`config.mk`:
```
export PLATFORM = ihp-sg13g2
export DESIGN_NAME = sdram_vga_fetch
export DESIGN_NICKNAME = d
export VERILOG_FILES = /design/src/rtl/sdram_vga_pkg.sv /design/src/rtl/vga_word_fifo.sv /design/src/rtl/sdram_vga_fetch.sv
export SDC_FILE = /design/constraint.sdc
export NUM_CORES = 1
export LEC_CHECK = 0
export BUFFER_PORTS_ARGS = -buffer_cell sg13g2_buf_4
export CAP_MARGIN = 30
export CELL_PAD_IN_SITES_DETAIL_PLACEMENT = 2
export CELL_PAD_IN_SITES_GLOBAL_PLACEMENT = 2
export CORE_MARGIN = 20
export CORE_UTILIZATION = 42
export DETAILED_ROUTE_END_ITERATION = 8
export PLACE_DENSITY = 0.83
export SLEW_MARGIN = 20
export SYNTH_ARGS = -nofsm -noshare
export SYNTH_HDL_FRONTEND = slang
export SYNTH_HIERARCHICAL = 1
export SYNTH_SLANG_ARGS = --single-unit
export TNS_END_PERCENT = 10
```
`constraint.sdc`:
```
create_clock -name clk -period 2 [get_ports clk]
set_input_delay 0.4 -clock clk [delete_from_list [all_inputs] [get_ports clk]]
set_output_delay 0.4 -clock clk [all_outputs]
set_load 0.005 [all_outputs]
```
`src/rtl/sdram_vga_pkg.sv`:
```
// Shared types and widths for the SDRAM VGA read-port prefetcher.
package sdram_vga_pkg;

    localparam int unsigned ADDR_W      = 24;
    localparam int unsigned DATA_W      = 16;
    localparam int unsigned BURST_WORDS = 8;

    typedef enum logic [1:0] {
        IDLE,
        REQ,
        GAP
    } state_t;

endpackage

```
`src/rtl/vga_word_fifo.sv`:
```
// First-word-fall-through word FIFO with synchronous flush and level output.
module vga_word_fifo #(
    parameter  int unsigned DEPTH = 32,
    parameter  int unsigned WIDTH = 16,
    localparam int unsigned AW    = $clog2(DEPTH),
    localparam int unsigned LW    = AW + 1
) (
    input  logic             clk,
    input  logic             reset_n,
    input  logic             push_i,
    input  logic [WIDTH-1:0] wdata_i,
    input  logic             pop_i,
    input  logic             flush_i,
    output logic [WIDTH-1:0] rdata_o,
    output logic [LW-1:0]    level_o,
    output logic             empty_o
);

    logic [WIDTH-1:0] mem_q [DEPTH];
    logic [AW-1:0]    wr_ptr_q;
    logic [AW-1:0]    rd_ptr_q;
    logic [LW-1:0]    level_q;
    logic [WIDTH-1:0] hold_q;
    logic             do_push;
    logic             do_pop;

    assign empty_o = (level_q == '0);
    assign level_o = level_q;
    assign do_push = push_i && !flush_i;
    assign do_pop  = pop_i && !empty_o && !flush_i;

    // hold_q tracks the visible head so the output keeps its last value once empty
    assign rdata_o = empty_o ? hold_q : mem_q[rd_ptr_q];

    always_ff @(posedge clk) begin
        if (do_push) begin
            mem_q[wr_ptr_q] <= wdata_i;
        end
    end

    always_ff @(posedge clk or negedge reset_n) begin
        if (!reset_n) begin
            wr_ptr_q <= '0;
            rd_ptr_q <= '0;
            level_q  <= '0;
            hold_q   <= '0;
        end else begin
            if (!empty_o) begin
                hold_q <= mem_q[rd_ptr_q];
            end
            if (flush_i) begin
                wr_ptr_q <= '0;
                rd_ptr_q <= '0;
                level_q  <= '0;
            end else begin
                if (do_push) wr_ptr_q <= wr_ptr_q + 1'b1;
                if (do_pop)  rd_ptr_q <= rd_ptr_q + 1'b1;
                unique case ({do_push, do_pop})
                    2'b10:   level_q <= level_q + 1'b1;
                    2'b01:   level_q <= level_q - 1'b1;
                    default: ;
                endcase
            end
        end
    end

endmodule

```
`src/rtl/sdram_vga_fetch.sv`:
```
// VGA prefetcher: issues 8-word rdvga bursts through a frame buffer and
// queues the returned words for the pixel pipeline.
module sdram_vga_fetch
    import sdram_vga_pkg::*;
#(
    parameter  int unsigned FIFO_DEPTH = 32,
    localparam int unsigned LVL_W      = $clog2(FIFO_DEPTH) + 1
) (
    input  logic              clk,
    input  logic              reset_n,
    input  logic              init_ok,
    input  logic [ADDR_W-1:0] frame_base,
    input  logic [ADDR_W-1:0] frame_words,
    input  logic              frame_start,
    output logic [ADDR_W-1:0] addrvga,
    output logic              rdvga,
    input  logic [DATA_W-1:0] doutvga,
    input  logic              readyvga,
    input  logic              pix_rd,
    output logic [DATA_W-1:0] pix_data,
    output logic              pix_valid,
    output logic [LVL_W-1:0]  fifo_level,
    output logic              underflow
);

    state_t            state_q, state_d;
    logic [ADDR_W-1:0] ptr_q, ptr_d;
    logic [ADDR_W-1:0] addr_q, addr_d;
    logic [3:0]        word_cnt_q, word_cnt_d;
    logic              rd_q, rd_d;
    logic              discard_q, discard_d;
    logic              uflow_q, uflow_d;
    logic              push;
    logic              fifo_empty;
    logic              space_ok;
    logic              burst_done;
    logic [ADDR_W:0]   ptr_sum;
    logic [ADDR_W-1:0] ptr_eff;
    logic              unused_base_bits;

    assign unused_base_bits = ^frame_base[2:0];

    assign space_ok   = (fifo_level <= LVL_W'(FIFO_DEPTH - BURST_WORDS));
    assign burst_done = (state_q == REQ) && readyvga && (word_cnt_q == 4'(BURST_WORDS - 1));
    assign ptr_sum    = {1'b0, ptr_q} + (ADDR_W + 1)'(BURST_WORDS);
    assign ptr_eff    = frame_start ? '0 : ptr_q;

    always_ff @(posedge clk or negedge reset_n) begin
        if (!reset_n) state_q <= IDLE;
        else          state_q <= state_d;
    end

    always_comb begin
        state_d = state_q;
        unique case (state_q)
            IDLE:    if (init_ok && space_ok && !discard_q) state_d = REQ;
            REQ:     if (burst_done) state_d = GAP;
            GAP:     state_d = IDLE;
            default: state_d = IDLE;
        endcase
    end

    always_comb begin
        addr_d     = addr_q;
        rd_d       = rd_q;
        word_cnt_d = word_cnt_q;
        ptr_d      = ptr_q;
        discard_d  = discard_q;
        push       = 1'b0;
        unique case (state_q)
            IDLE: begin
                if (state_d == REQ) begin
                    addr_d     = {frame_base[ADDR_W-1:3], 3'b000} + ptr_eff;
                    rd_d       = 1'b1;
                    word_cnt_d = '0;
                end
            end
            REQ: begin
                // an aborted burst is still counted to completion, only its data is dropped
                if (readyvga) begin
                    word_cnt_d = word_cnt_q + 4'd1;
                    push       = !discard_q && !frame_start;
                end
                if (frame_start) discard_d = 1'b1;
            end
            GAP: begin
                rd_d      = 1'b0;
                discard_d = 1'b0;
                if (!discard_q) begin
                    ptr_d = (ptr_sum >= {1'b0, frame_words}) ? '0 : ptr_sum[ADDR_W-1:0];
                end
            end
            default: ;
        endcase
        if (frame_start) ptr_d = '0;
        uflow_d = frame_start ? 1'b0 : (uflow_q || (pix_rd && fifo_empty));
    end

    always_ff @(posedge clk or negedge reset_n) begin
        if (!reset_n) begin
            ptr_q      <= '0;
            addr_q     <= '0;
            word_cnt_q <= '0;
            rd_q       <= 1'b0;
            discard_q  <= 1'b0;
            uflow_q    <= 1'b0;
        end else begin
            ptr_q      <= ptr_d;
            addr_q     <= addr_d;
            word_cnt_q <= word_cnt_d;
            rd_q       <= rd_d;
            discard_q  <= discard_d;
            uflow_q    <= uflow_d;
        end
    end

    vga_word_fifo #(
        .DEPTH(FIFO_DEPTH),
        .WIDTH(DATA_W)
    ) u_fifo (
        .clk     (clk),
        .reset_n (reset_n),
        .push_i  (push),
        .wdata_i (doutvga),
        .pop_i   (pix_rd),
        .flush_i (frame_start),
        .rdata_o (pix_data),
        .level_o (fifo_level),
        .empty_o (fifo_empty)
    );

    assign addrvga   = addr_q;
    assign rdvga     = rd_q;
    assign pix_valid = !fifo_empty;
    assign underflow = uflow_q;

endmodule

```
# --- Word level (Yosys, flattened, before mapping) ---
# Memories as Yosys holds them, arrays and structs flattened.
# Cells that the tools add are included.
word_totals:
  ff_bits: 89
  ramBits: 512
  in_bits: 70
  wordCells: 85
  memories: 1
op_classes:
  n_addsub: 7
  magnitude_cmp: 2
  eq_ne: 10
  muxes: 27
  reduce_logical: 27
mem_list:
  columns: ["memory", "words", "word_bits", "rd", "rd_clocked_by_memory_dff", "write_ports", "line", "text"]
  rows:
  - ["u_fifo.mem_q", 32, 16, 1, 0, 1, "vga_word_fifo.sv:19", "logic [WIDTH-1:0] mem_q [DEPTH];"]
op_table:
  columns: ["op", "count"]
  rows:
  - ["24-bit two-way mux", 5]
  - ["24-bit by 4-bit adder with 25-bit output (second input constant)", 1]
  - ["25-bit by 24-bit greater-or-equal comparator with 1-bit output", 1]
  - ["24-bit adder", 1]
  - ["5-bit two-way mux", 4]
  - ["16-bit two-way mux", 1]
  - ["6-bit case mux with 2 select lines", 1]
  - ["2-bit nonzero test", 6]
  - ["5-bit by 1-bit adder with 5-bit output (second input constant)", 2]
  - ["1-bit logical AND", 9]
  - ["4-bit two-way mux", 2]
  - ["2-bit != test (second input constant)", 4]
  - ["4-bit case mux with 2 select lines", 1]
  - ["2-bit AND reduction", 4]
  - ["1-bit two-way mux", 7]
  - ["6-bit by 1-bit adder with 6-bit output (second input constant)", 1]
  - ["2-bit by 1-bit == test with 1-bit output (second input constant)", 3]
  - ["6-bit by 5-bit <= comparator with 1-bit output (second input constant)", 1]
  - ["6-bit logical NOT", 1]
  - ["6-bit two-way mux", 1]
  - ["6-bit by 1-bit subtractor with 6-bit output (second input constant)", 1]
  - ["4-bit by 1-bit adder with 4-bit output (second input constant)", 1]
  - ["2-bit == test (second input constant)", 2]
  - ["4-bit by 3-bit == test with 1-bit output (second input constant)", 1]
  - ["8 further kinds", 12]

# --- Longest topological paths before layout ---
# Gate-level depths: netlist (run 1).
logic_depth:
  word_depth: 8
  mapped_depth: 15
  ltp_nobuf: 10

# --- Modules after synthesis ---
# Netlist (run 1), hierarchy kept.
by_module_without_submodules:
  columns: ["mod", "n_inst", "cells_each", "area_each_um2", "seq_area_each_um2"]
  rows:
  - ["vga_word_fifo", 1, 1735, 47333.6, 26649.9]
  - ["sdram_vga_fetch", 1, 726, 8857.1, 2547.4]

# --- Least setup slack after synthesis (run 1) ---
# Ideal clock, no wire load.
synth_path:
  kind: "input to register"
  from: "input frame_start"
  to: "memory u_fifo.mem_q[7][10]"
  setup_time_ns: 0.122
  arrival_time_ns: 2.051
  required_time_ns: 1.878
  setup_slack_ns: -0.173
  path_stages: 13
  path_buffers: 8
  path_cell_list: "buf_1 > buf_1 > buf_1 > buf_1 > nor3_1 > buf_8 > nand4_1 > or2_1 > buf_4 > nor3_2 > buf_8 > buf_16 > mux2_1"
synth_between:
  elab_chain_len: 7
synth_rtl:
  columns: ["item", "line", "text"]
  rows:
  - ["start: declaration", "sdram_vga_fetch.sv:14", "input logic frame_start,"]
  - ["1-bit logical NOT", "sdram_vga_fetch.sv:82", "push = !discard_q && !frame_start;"]
  - ["1-bit logical AND", "sdram_vga_fetch.sv:82", null]
  - ["1-bit two-way mux", "sdram_vga_fetch.sv:80", "if (readyvga) begin"]
  - ["1-bit two-way mux", "sdram_vga_fetch.sv:70", "unique case (state_q)"]
  - ["via push", "sdram_vga_fetch.sv:33", "logic push;"]
  - ["1-bit logical AND", "vga_word_fifo.sv:29", "assign do_push = push_i && !flush_i;"]
  - ["1-bit two-way mux", "vga_word_fifo.sv:36", "if (do_push) begin"]
  - ["1-bit two-way mux (implied by the code)", "vga_word_fifo.sv:37", "mem_q[wr_ptr_q] <= wdata_i;"]
  - ["end: declaration", "vga_word_fifo.sv:19", null]
# The timed path passes the listed nets, and every way through them passes these cells.

# --- Final worst setup path (run 1) ---
layout_path:
  from: "register u_fifo.rd_ptr_q[2]"
  to: "output pix_data[0]"
layout_between:
  elab_chain_len: 2
layout_rtl:
  columns: ["item", "line", "text"]
  rows:
  - ["start: declaration", "vga_word_fifo.sv:21", "logic [AW-1:0] rd_ptr_q;"]
  - ["start signal: assignment", "vga_word_fifo.sv:57", "if (do_pop) rd_ptr_q <= rd_ptr_q + 1'b1;"]
  - ["memory read 32 x 16 bit", null, null]
  - ["16-bit two-way mux", null, null]
  - ["end: declaration", "sdram_vga_fetch.sv:20", "output logic [DATA_W-1:0] pix_data,"]
# No other way between the ends.

==> results of run 1 <==
what timing repair did:
action                                  4_1_cts  5_1_grt
endpoints found under the setup margin       56      112
pin swaps                                    35       25
setup buffers                                10       19
gates resized for setup                      91       32
worst reg2reg max path, stage delays in order (launching register included):
cell,delay (ps)
dfrbpq_2,210
nand4_1,170
buf_2,130
nor3_2,140
buf_8,130
nand4_1,140
buf_2,140
a21oi_2,60
a22oi_1,100
a221oi_1,230
a22oi_1,150
buf_1,100
buf_2,100
a22oi_1,100
or2_1,110
synth_stat cells, types with 14 or more instances:
| library cell | count |
|---|---|
| inv_1 | 55 |
| nand3_1 | 39 |
| nor4_1 | 17 |
| nor2_1 | 155 |
| o21ai_1 | 140 |
| dfrbpq_1 | 596 |
| nand4_1 | 23 |
| buf_8 | 52 |
| xnor2_1 | 51 |
| a21oi_1 | 64 |
| buf_2 | 34 |
| nand2_1 | 70 |
| nor2b_1 | 26 |
| mux2_1 | 544 |
| a22oi_1 | 34 |
| nor3_1 | 32 |
| buf_4 | 56 |
| mux4_1 | 124 |
| nand2b_1 | 52 |
| buf_1 | 119 |
| or2_1 | 16 |
| and2_1 | 30 |
| a221oi_1 | 36 |
| nor2_2 | 14 |
metrics by stage:
step	util, %	setup WS (ps)	setup TNS (ps)	power (W)
final	51.4	-175	-3730	0.0334
after global routing	51.4	-362	-11440	0.0342
after CTS	51.0	-211	-4020	0.0333
after detailed placement	47.2	-180	-7150	0.0223
after global placement	47.2	-153	-2180	0.0222
after floorplan	-	3.76	0	0.0205
per-layer routing:
metal   GRT usage (%)  up-vias  wire (um)
Metal1              -    10800          -
Metal2           28.8    11200      82600
Metal3           15.0      473      54500
Metal4          0.480        2       4370
Metal5              0        -         24
sequential cells by signal (all words and copies together), names as in the netlist:
signal	flops
u_fifo/mem_q	512
addrvga	22
ptr_q	21
u_fifo/hold_q	16
u_fifo/level_o	6
u_fifo/rd_ptr_q	5
u_fifo/wr_ptr_q	5
word_cnt_q	4
state_q	2
discard_q	1
rdvga	1
underflow	1
report_power, final:
part	switching (W)	internal [W]	total, W
Combinational	0.00231	0.00309	0.00539
Clock	0.00381	0.00705	0.0109
Sequential	0.000229	0.0169	0.0171
placed cells by master (no fill, tap or decap), drive strengths merged, types with 29 or more instances in the layout:
cell    instances
a21oi          64
a221oi         36
a22oi          34
and2           31
buf           695
dfrbpq        596
inv            58
mux2          544
mux4          124
nand2          75
nand2b         56
nand3          39
nor2          169
nor2b          29
nor3           37
o21ai         140
tiehi         512
xnor2          51
layout make-up:
type | instances | area [um2] | area share, %
clock buffers | 97 | 4400 | 6.46
clock inverters | 1 | 10.9 | 0.0160
inverters | 57 | 318 | 0.466
multi-input cells | 1536 | 23200 | 34.0
flip-flops and latches | 596 | 29200 | 42.9
tie cells | 512 | 3720 | 5.46
repair buffers | 598 | 7260 | 10.7
final timing paths:
kind	start	endpoint	slack, ps	depth (start not counted)
worst max-delay path	u_fifo/rd_ptr_q[2]	pix_data[0]	-180	10
worst min-delay path	doutvga[4]	u_fifo/mem_q[8][4]	260	2
worst max register to register	ptr_q[6]	ptr_q[10]	-130	14
worst min register to register	addrvga[9]	addrvga[9]	280	2
max in group asynchronous	reset_n	addrvga[23]	1140	3
min in group asynchronous	reset_n	u_fifo/level_o[5]	270	1
cells by family (layout without fill, tap and decap cells):
kind of cell / Yosys count / count (layout) / share of synthesized area, %
other cells: 1 / 512 / 0.0129
mux: 668 / 668 / 26.0
compound gates: 284 / 284 / 5.11
xor+xnor: 61 / 61 / 1.58
flops: 596 / 596 / 52.0
buf+inv: 328 / 753 / 7.09
simple gates: 523 / 523 / 8.28
==> metrics.txt, run 1 <==
Num CTS Buffers 92; Vias/cell 6.60; failing checks fanout limit, setup timing; H-tree Lvls 4; first-pass GRT wire length 203 mm; CTS tree done; # setup viols final 38; Site Rows 96; main area contributors after synthesis dfrbpq_1 52%, mux2_1 18%, mux4_1 8.4%, o21ai_1 2.3%, buf_8 2.2%; CP max-delay cell mux4_1; CP max FO 5; layout cell share with drive strength beyond 1 14.2%; Final Max Slew Viols 0; Die Ht 406 um; ratio of final minimum period to clock period 109%; leading area contributor after synthesis dfrbpq_1; Clock Skews 21.3 ps; initial antenna violation count 0; max-fanout violation count 1; arrival time at the worst endpoint 1780 ps; Root Buffer buf_16; final hold violation count 0; initial core utilization 42.4%; cells after synthesis 2461; Min Hold Slack 257 ps; wire length per cell 41.7 um; largest net degree at the start of global routing 17; final setup margin -175 ps; critical path class flip-flop to output pin; fmax 460 MHz; worst hold path class input pin to flip-flop; Primary FF master, synth dfrbpq_1; total number of vias 22400; buffers and inverters on the worst path 6; placed cell area 62600 um2; worst-margin pin slew 631 ps; Worst setup SP type flip-flop; min Tclk post-route 2180 ps; gr usage total 10.7%; vias in the first global route 24100; # Taps 0; Final Instance Area 68100 um2; synth unique cells 41; core area 133000 um2; Synth warnings 4; Clk Latency, worst-skew pair 350 ps; delay-heaviest family, CP buffers and inverters; DRC viols 0; FILL cells 7556; clock tree buffer depth 3; mean post-synth cell area 22.8 um2; Net count, final 3463; Yosys reg bits 596; clock slew at reported path FFs 30 ps; CP Data Required Time 1600 ps; fin cells 3397; CP cell instances buf_16 > buf_16 > buf_1 > buf_1 > mux4_1 > mux4_1 > a22oi_1 > nand2b_1 > buf_4 > buf_4; sequential share of the synthesized area 52.0%; Worst Setup End Kind output pin; maximum VDD drop 22300 uV; status finished, violations left; number of I/O pins 119; Synth top area share 52.0%; max incr delay on CP 250 ps; Port-buffer cells 115; die width 406 um; antenna diode count 0; Area growth syn-to-layout 21.1%; routability cong. 0.481; Leakage 4470 nW; Maximum Capacitance Violations 0; initial drt markers 1290; drt total wl 142 mm; Pwr Density 490 nW/um2; # hold bufs at CTS 0; dpl hpwl 97.7 mm; slew margin rel. 74.8%; ANT nets after route 0; Placed Cells 3270; synthesized cell area 56200 um2; unrepaired setup endpoints after global routing true; router iterations before antenna repair 5; gr ovfl total 0; die area 165000 um2; clk sinks 596
Power figures use the tool's default switching activity.
==> run 2, diff against run 1 <==
- SKIP_LAST_GASP: unset -> 1
==> metrics.txt, run 2 (synthesized netlist as in run 1, its figures left out) <==
status finished, violations left; failing checks fanout limit, setup timing; Num CTS Buffers 92; Metal4 wire len 4.22 mm; Place WS -180 ps; gr usage total 10.7%; CTS tree done; Leakage 4480 nW; Sw Pwr 0.00641 W; vias in the first global route 24000; slew margin rel. 74.9%; total number of vias 22400; max-fanout violation count 1; wire length per cell 41.5 um; clock slew at reported path FFs 30 ps; Area growth syn-to-layout 21.0%; most frequent cells in the layout 586 x dfrbpq_1, 544 x mux2_1, 512 x tiehi, 295 x buf_1, 157 x buf_4; commonest non-fill, non-tap cell in the layout dfrbpq_1; core area 133000 um2; # hold bufs at CTS 0; unrepaired setup endpoints after global routing true; Worst Setup End Kind flip-flop; critical path class flip-flop to flip-flop; buffers and inverters on the worst path 3; Worst setup SP type flip-flop; initial drt markers 1239; final hold violation count 0; CP max-delay cell dfrbpq_1; CP max FO 8; Cell Int Power 0.0271 W; clk sinks 596; drt total wl 141 mm; switch share 19.1%; initial antenna violation count 0; layout cell share with drive strength beyond 1 13.6%; Final Max Slew Viols 0; maximum VDD drop 10800 uV; delay-heaviest family, CP simple AND/OR/NAND/NOR gates; H-tree Lvls 4; sequential share of power 51.0%; Gate power share 16.5%; router iterations before antenna repair 5; Pwr Density 493 nW/um2; Top cell by count, worst path a221oi_1; die width 406 um; fmax 444 MHz; die area 165000 um2; DRC viols 0; final setup margin -251 ps; Port-buffer cells 115; arrival time at the worst endpoint 2460 ps; Net count, final 3459; Clock Skews 40.7 ps; Maximum Capacitance Violations 0; Clk Latency, worst-skew pair 370 ps; largest register by flop count u_fifo/mem_q; first-pass GRT wire length 202 mm; max incr delay on CP 260 ps; dpl hpwl 97.7 mm; Metal3 WL post-DR 55.0 mm; routability cong. 0.481; Clock power frac 32.5%; Root Buffer buf_16; ANT nets after route 0; clock tree buffer depth 3; CP cell instances nand4_1 > nor3_2 > buf_8 > nand3_1 > a221oi_1 > buf_2 > and2_1 > a221oi_1 > a22oi_1 > nand2_2 > buf_8 > a221oi_1 > nor2_1; gr ovfl total 0; Die Ht 406 um; min Tclk post-route 2250 ps; number of I/O pins 119; ratio of final minimum period to clock period 113%; Site Rows 96; largest net degree at the start of global routing 17; worst-margin pin slew 629 ps; # Taps 0; antenna diode count 0; Vias/cell 6.60; Metal2 WL 81.7 mm; CP Data Required Time 2210 ps; initial core utilization 42.4%; max reg flops 512; worst hold path class input pin to flip-flop; # setup viols final 62; utilization after layout 51.3%
==> run 2: cell types whose count changed in the layout (fill, tap and decap cells not counted), moves of 2 or more <==
cell / delta
buf_16: +2
buf_1: +8
buf_8: -4
nor2_2: -2
nor2_1: +2
buf_2: -11
==> run 2: area by class of cell <==
cell class	instances	area, um2
Fill cell	7529	64500
Sequential cell	596	29200
Multi-Input combinational cell	1536	23100
Timing Repair Buffer	594	7230
Clock buffer	97	4400
Tie cell	512	3720
Inverter	57	319
Clock inverter	1	10.9
==> run 2: through the flow <==
stage,TNS (ps),instance area (um2),hold WS (ps),instances,total power [W]
final,-6540,68000,262,3393,0.0335
after global routing,-21220,68000,127,3393,0.0344
after CTS,-6060,67500,192,3378,0.0333
after detailed placement,-7150,62600,281,3270,0.0223
after global placement,-2180,62600,277,3269,0.0222
after floorplan,0,59900,254,2972,0.0205
==> run 2: power groups by stage <==
stage / combinational (W) / sequential (W) / clock [W]
floorplan: 0.00332 / 0.0172 / 0
global placement: 0.00499 / 0.0172 / 0
detailed placement: 0.00509 / 0.0172 / 0
CTS: 0.00533 / 0.0171 / 0.0109
global route: 0.00585 / 0.0172 / 0.0114
finish: 0.00553 / 0.0171 / 0.0109
==> run 2: what timing repair did <==
action                                  4_1_cts  5_1_grt
endpoints found under the setup margin       56      216
resized for setup                            63       42
setup buffers                                10       16
pin swaps                                    16       27
==> run 2: path summary, 6_finish.rpt <==
check | start | to | slack (ps) | depth (start not counted)
min in group asynchronous | reset_n | u_fifo/level_o[5] | 280 | 1
max in group asynchronous | reset_n | addrvga[18] | 1150 | 3
min | doutvga[4] | u_fifo/mem_q[8][4] | 260 | 2
max reg2reg | ptr_q[7] | ptr_q[11] | -250 | 13
min reg2reg | addrvga[9] | addrvga[9] | 290 | 2
max | ptr_q[7] | ptr_q[11] | -250 | 13
==> run 2: layer usage <==
metal   track usage (%)  part of all wire (%)  vias to the layer above
Metal3             15.0                    39                      458
Metal5                0                0.0071                        -
Metal2             28.9                    58                    11200
Metal4            0.322                   3.0                        2
Metal1                -                     -                    10700
==> run 3, diff against run 2 <==
- SETUP_SLACK_MARGIN: unset -> 0.2
==> metrics.txt, run 3 (synthesized netlist as in run 1, its figures left out) <==
Net count, final 3527; total number of vias 24100; max reg flops 512; gr ovfl total 0; max-fanout violation count 1; ANT nets after route 0; # setup viols final 47; die width 406 um; Num CTS Buffers 92; dpl hpwl 100 mm; Site Rows 96; max incr delay on CP 270 ps; Clk Latency, worst-skew pair 360 ps; CTS tree done; CP startpoint u_fifo/rd_ptr_q[2]; # Taps 0; layout cell share with drive strength beyond 1 16.0%; Pwr Density 500 nW/um2; status finished, violations left; CP cell instances buf_2 > buf_1 > o21ai_1 > nor2_1 > o21ai_1 > a221oi_1 > buf_2 > buf_8; Worst Setup End Kind output pin; Reg-to-Reg Start ptr_q[10]; Die Ht 406 um; Area growth syn-to-layout 23.3%; CP max-delay cell buf_1; CP Data Required Time 1600 ps; wire length per cell 48.0 um; unrepaired setup endpoints after global routing true; worst hold path class input pin to flip-flop; end of the critical path pix_data[3]; H-tree Lvls 4; clk sinks 596; vias in the first global route 24800; maximum VDD drop 16000 uV; ratio of final minimum period to clock period 113%; Maximum Capacitance Violations 0; Clock Skews 30.5 ps; drt total wl 166 mm; overall power 0.0346 W; Root Buffer buf_16; fmax 442 MHz; largest register by flop count u_fifo/mem_q; clock tree buffer depth 3; commonest non-fill, non-tap cell in the layout dfrbpq_1; Place WS -172 ps; final setup margin -264 ps; routability cong. 0.477; core area 133000 um2; clock slew at reported path FFs 30 ps; router iterations before antenna repair 4; worst r2r dst ptr_q[11]; failing checks fanout limit, setup timing; CP max FO 8; initial core utilization 42.4%; first-pass GRT wire length 219 mm; Final Max Slew Viols 0; Port-buffer cells 115; antenna diode count 0; gr usage total 11.7%; Leakage 4450 nW; number of I/O pins 119; initial drt markers 1737; min Tclk post-route 2260 ps; Min Hold Slack 271 ps; worst-margin pin slew 354 ps; arrival time at the worst endpoint 1860 ps; Worst Reg-to-Reg Cells 16; largest net degree at the start of global routing 17; most frequent cells in the layout 579 x dfrbpq_1, 542 x mux2_1, 512 x tiehi, 316 x buf_1, 154 x buf_4; flop-to-flop setup slack -210 ps; die area 165000 um2; Vias/cell 6.98; DRC viols 0; critical path class flip-flop to output pin; initial antenna violation count 0; final hold violation count 0; Worst setup SP type flip-flop; slew margin rel. 85.9%
-- run 3: final cells by class --
type / instances / area [um2]
fillers: 7400 / 63300
inverters: 57 / 341
repair buffers: 662 / 8270
multi-input cells: 1536 / 23300
clock buffers: 97 / 4400
flip-flops and latches: 596 / 29200
tie cells: 512 / 3720
clock inverters: 1 / 10.9
-- run 3: repair_timing --
action / CTS / global route
gates resized for setup: 131 / 91
gates cloned: 0 / 0
endpoints found under the setup margin: 534 / 528
setup buffers: 56 / 52
hold buffers: 0 / 0
pin swaps: 51 / 61
-- run 3: worst max-delay path, delay by kind of cell (launching register included) --
| family | cells | cell delay [ps] |
|---|---|---|
| compound gates | 3 | 440 |
| buf+inv | 4 | 720 |
| simple gates | 1 | 110 |
| flops | 1 | 240 |
-- run 3: worst min-delay path by stage --
stage / startpoint / endpoint / slack [ps] / cells after the start
floorplan: word_cnt_q[3] / state_q[1] / 250 / 1
global placement: word_cnt_q[3] / state_q[1] / 270 / 1
detailed placement: word_cnt_q[3] / state_q[1] / 290 / 1
CTS: doutvga[14] / u_fifo/mem_q[22][14] / 200 / 2
global route: pix_rd / underflow / 120 / 3
finish: doutvga[14] / u_fifo/mem_q[22][14] / 270 / 2
-- run 3: per-stage QoR --
| step | instance area [um2] | TNS (ps) | util, % | instances |
|---|---|---|---|---|
| finish | 69300 | -5850 | 52.3 | 3461 |
| global route | 69300 | -15460 | 52.3 | 3461 |
| CTS | 68300 | -2800 | 51.5 | 3409 |
| detailed placement | 62400 | -2290 | 47.1 | 3255 |
| global placement | 62400 | -1080 | 47.1 | 3255 |
| floorplan | 60100 | 0 | - | 2972 |
-- run 3: per-layer routing --
| metal | vias to the layer above | routed length (um) | track usage (%) |
|---|---|---|---|
| Metal1 | 10900 | - | - |
| Metal2 | 12400 | 95800 | 31.7 |
| Metal3 | 852 | 61400 | 16.3 |
| Metal4 | 2 | 8950 | 0.591 |
| Metal5 | - | 9 | 0 |
-- run 3: power breakdown --
group	internal, W	switching, W	total, W
sequential	0.0169	0.000251	0.0171
combinational	0.00369	0.00275	0.00643
clock	0.00705	0.00401	0.0111
total	0.0276	0.00701	0.0346
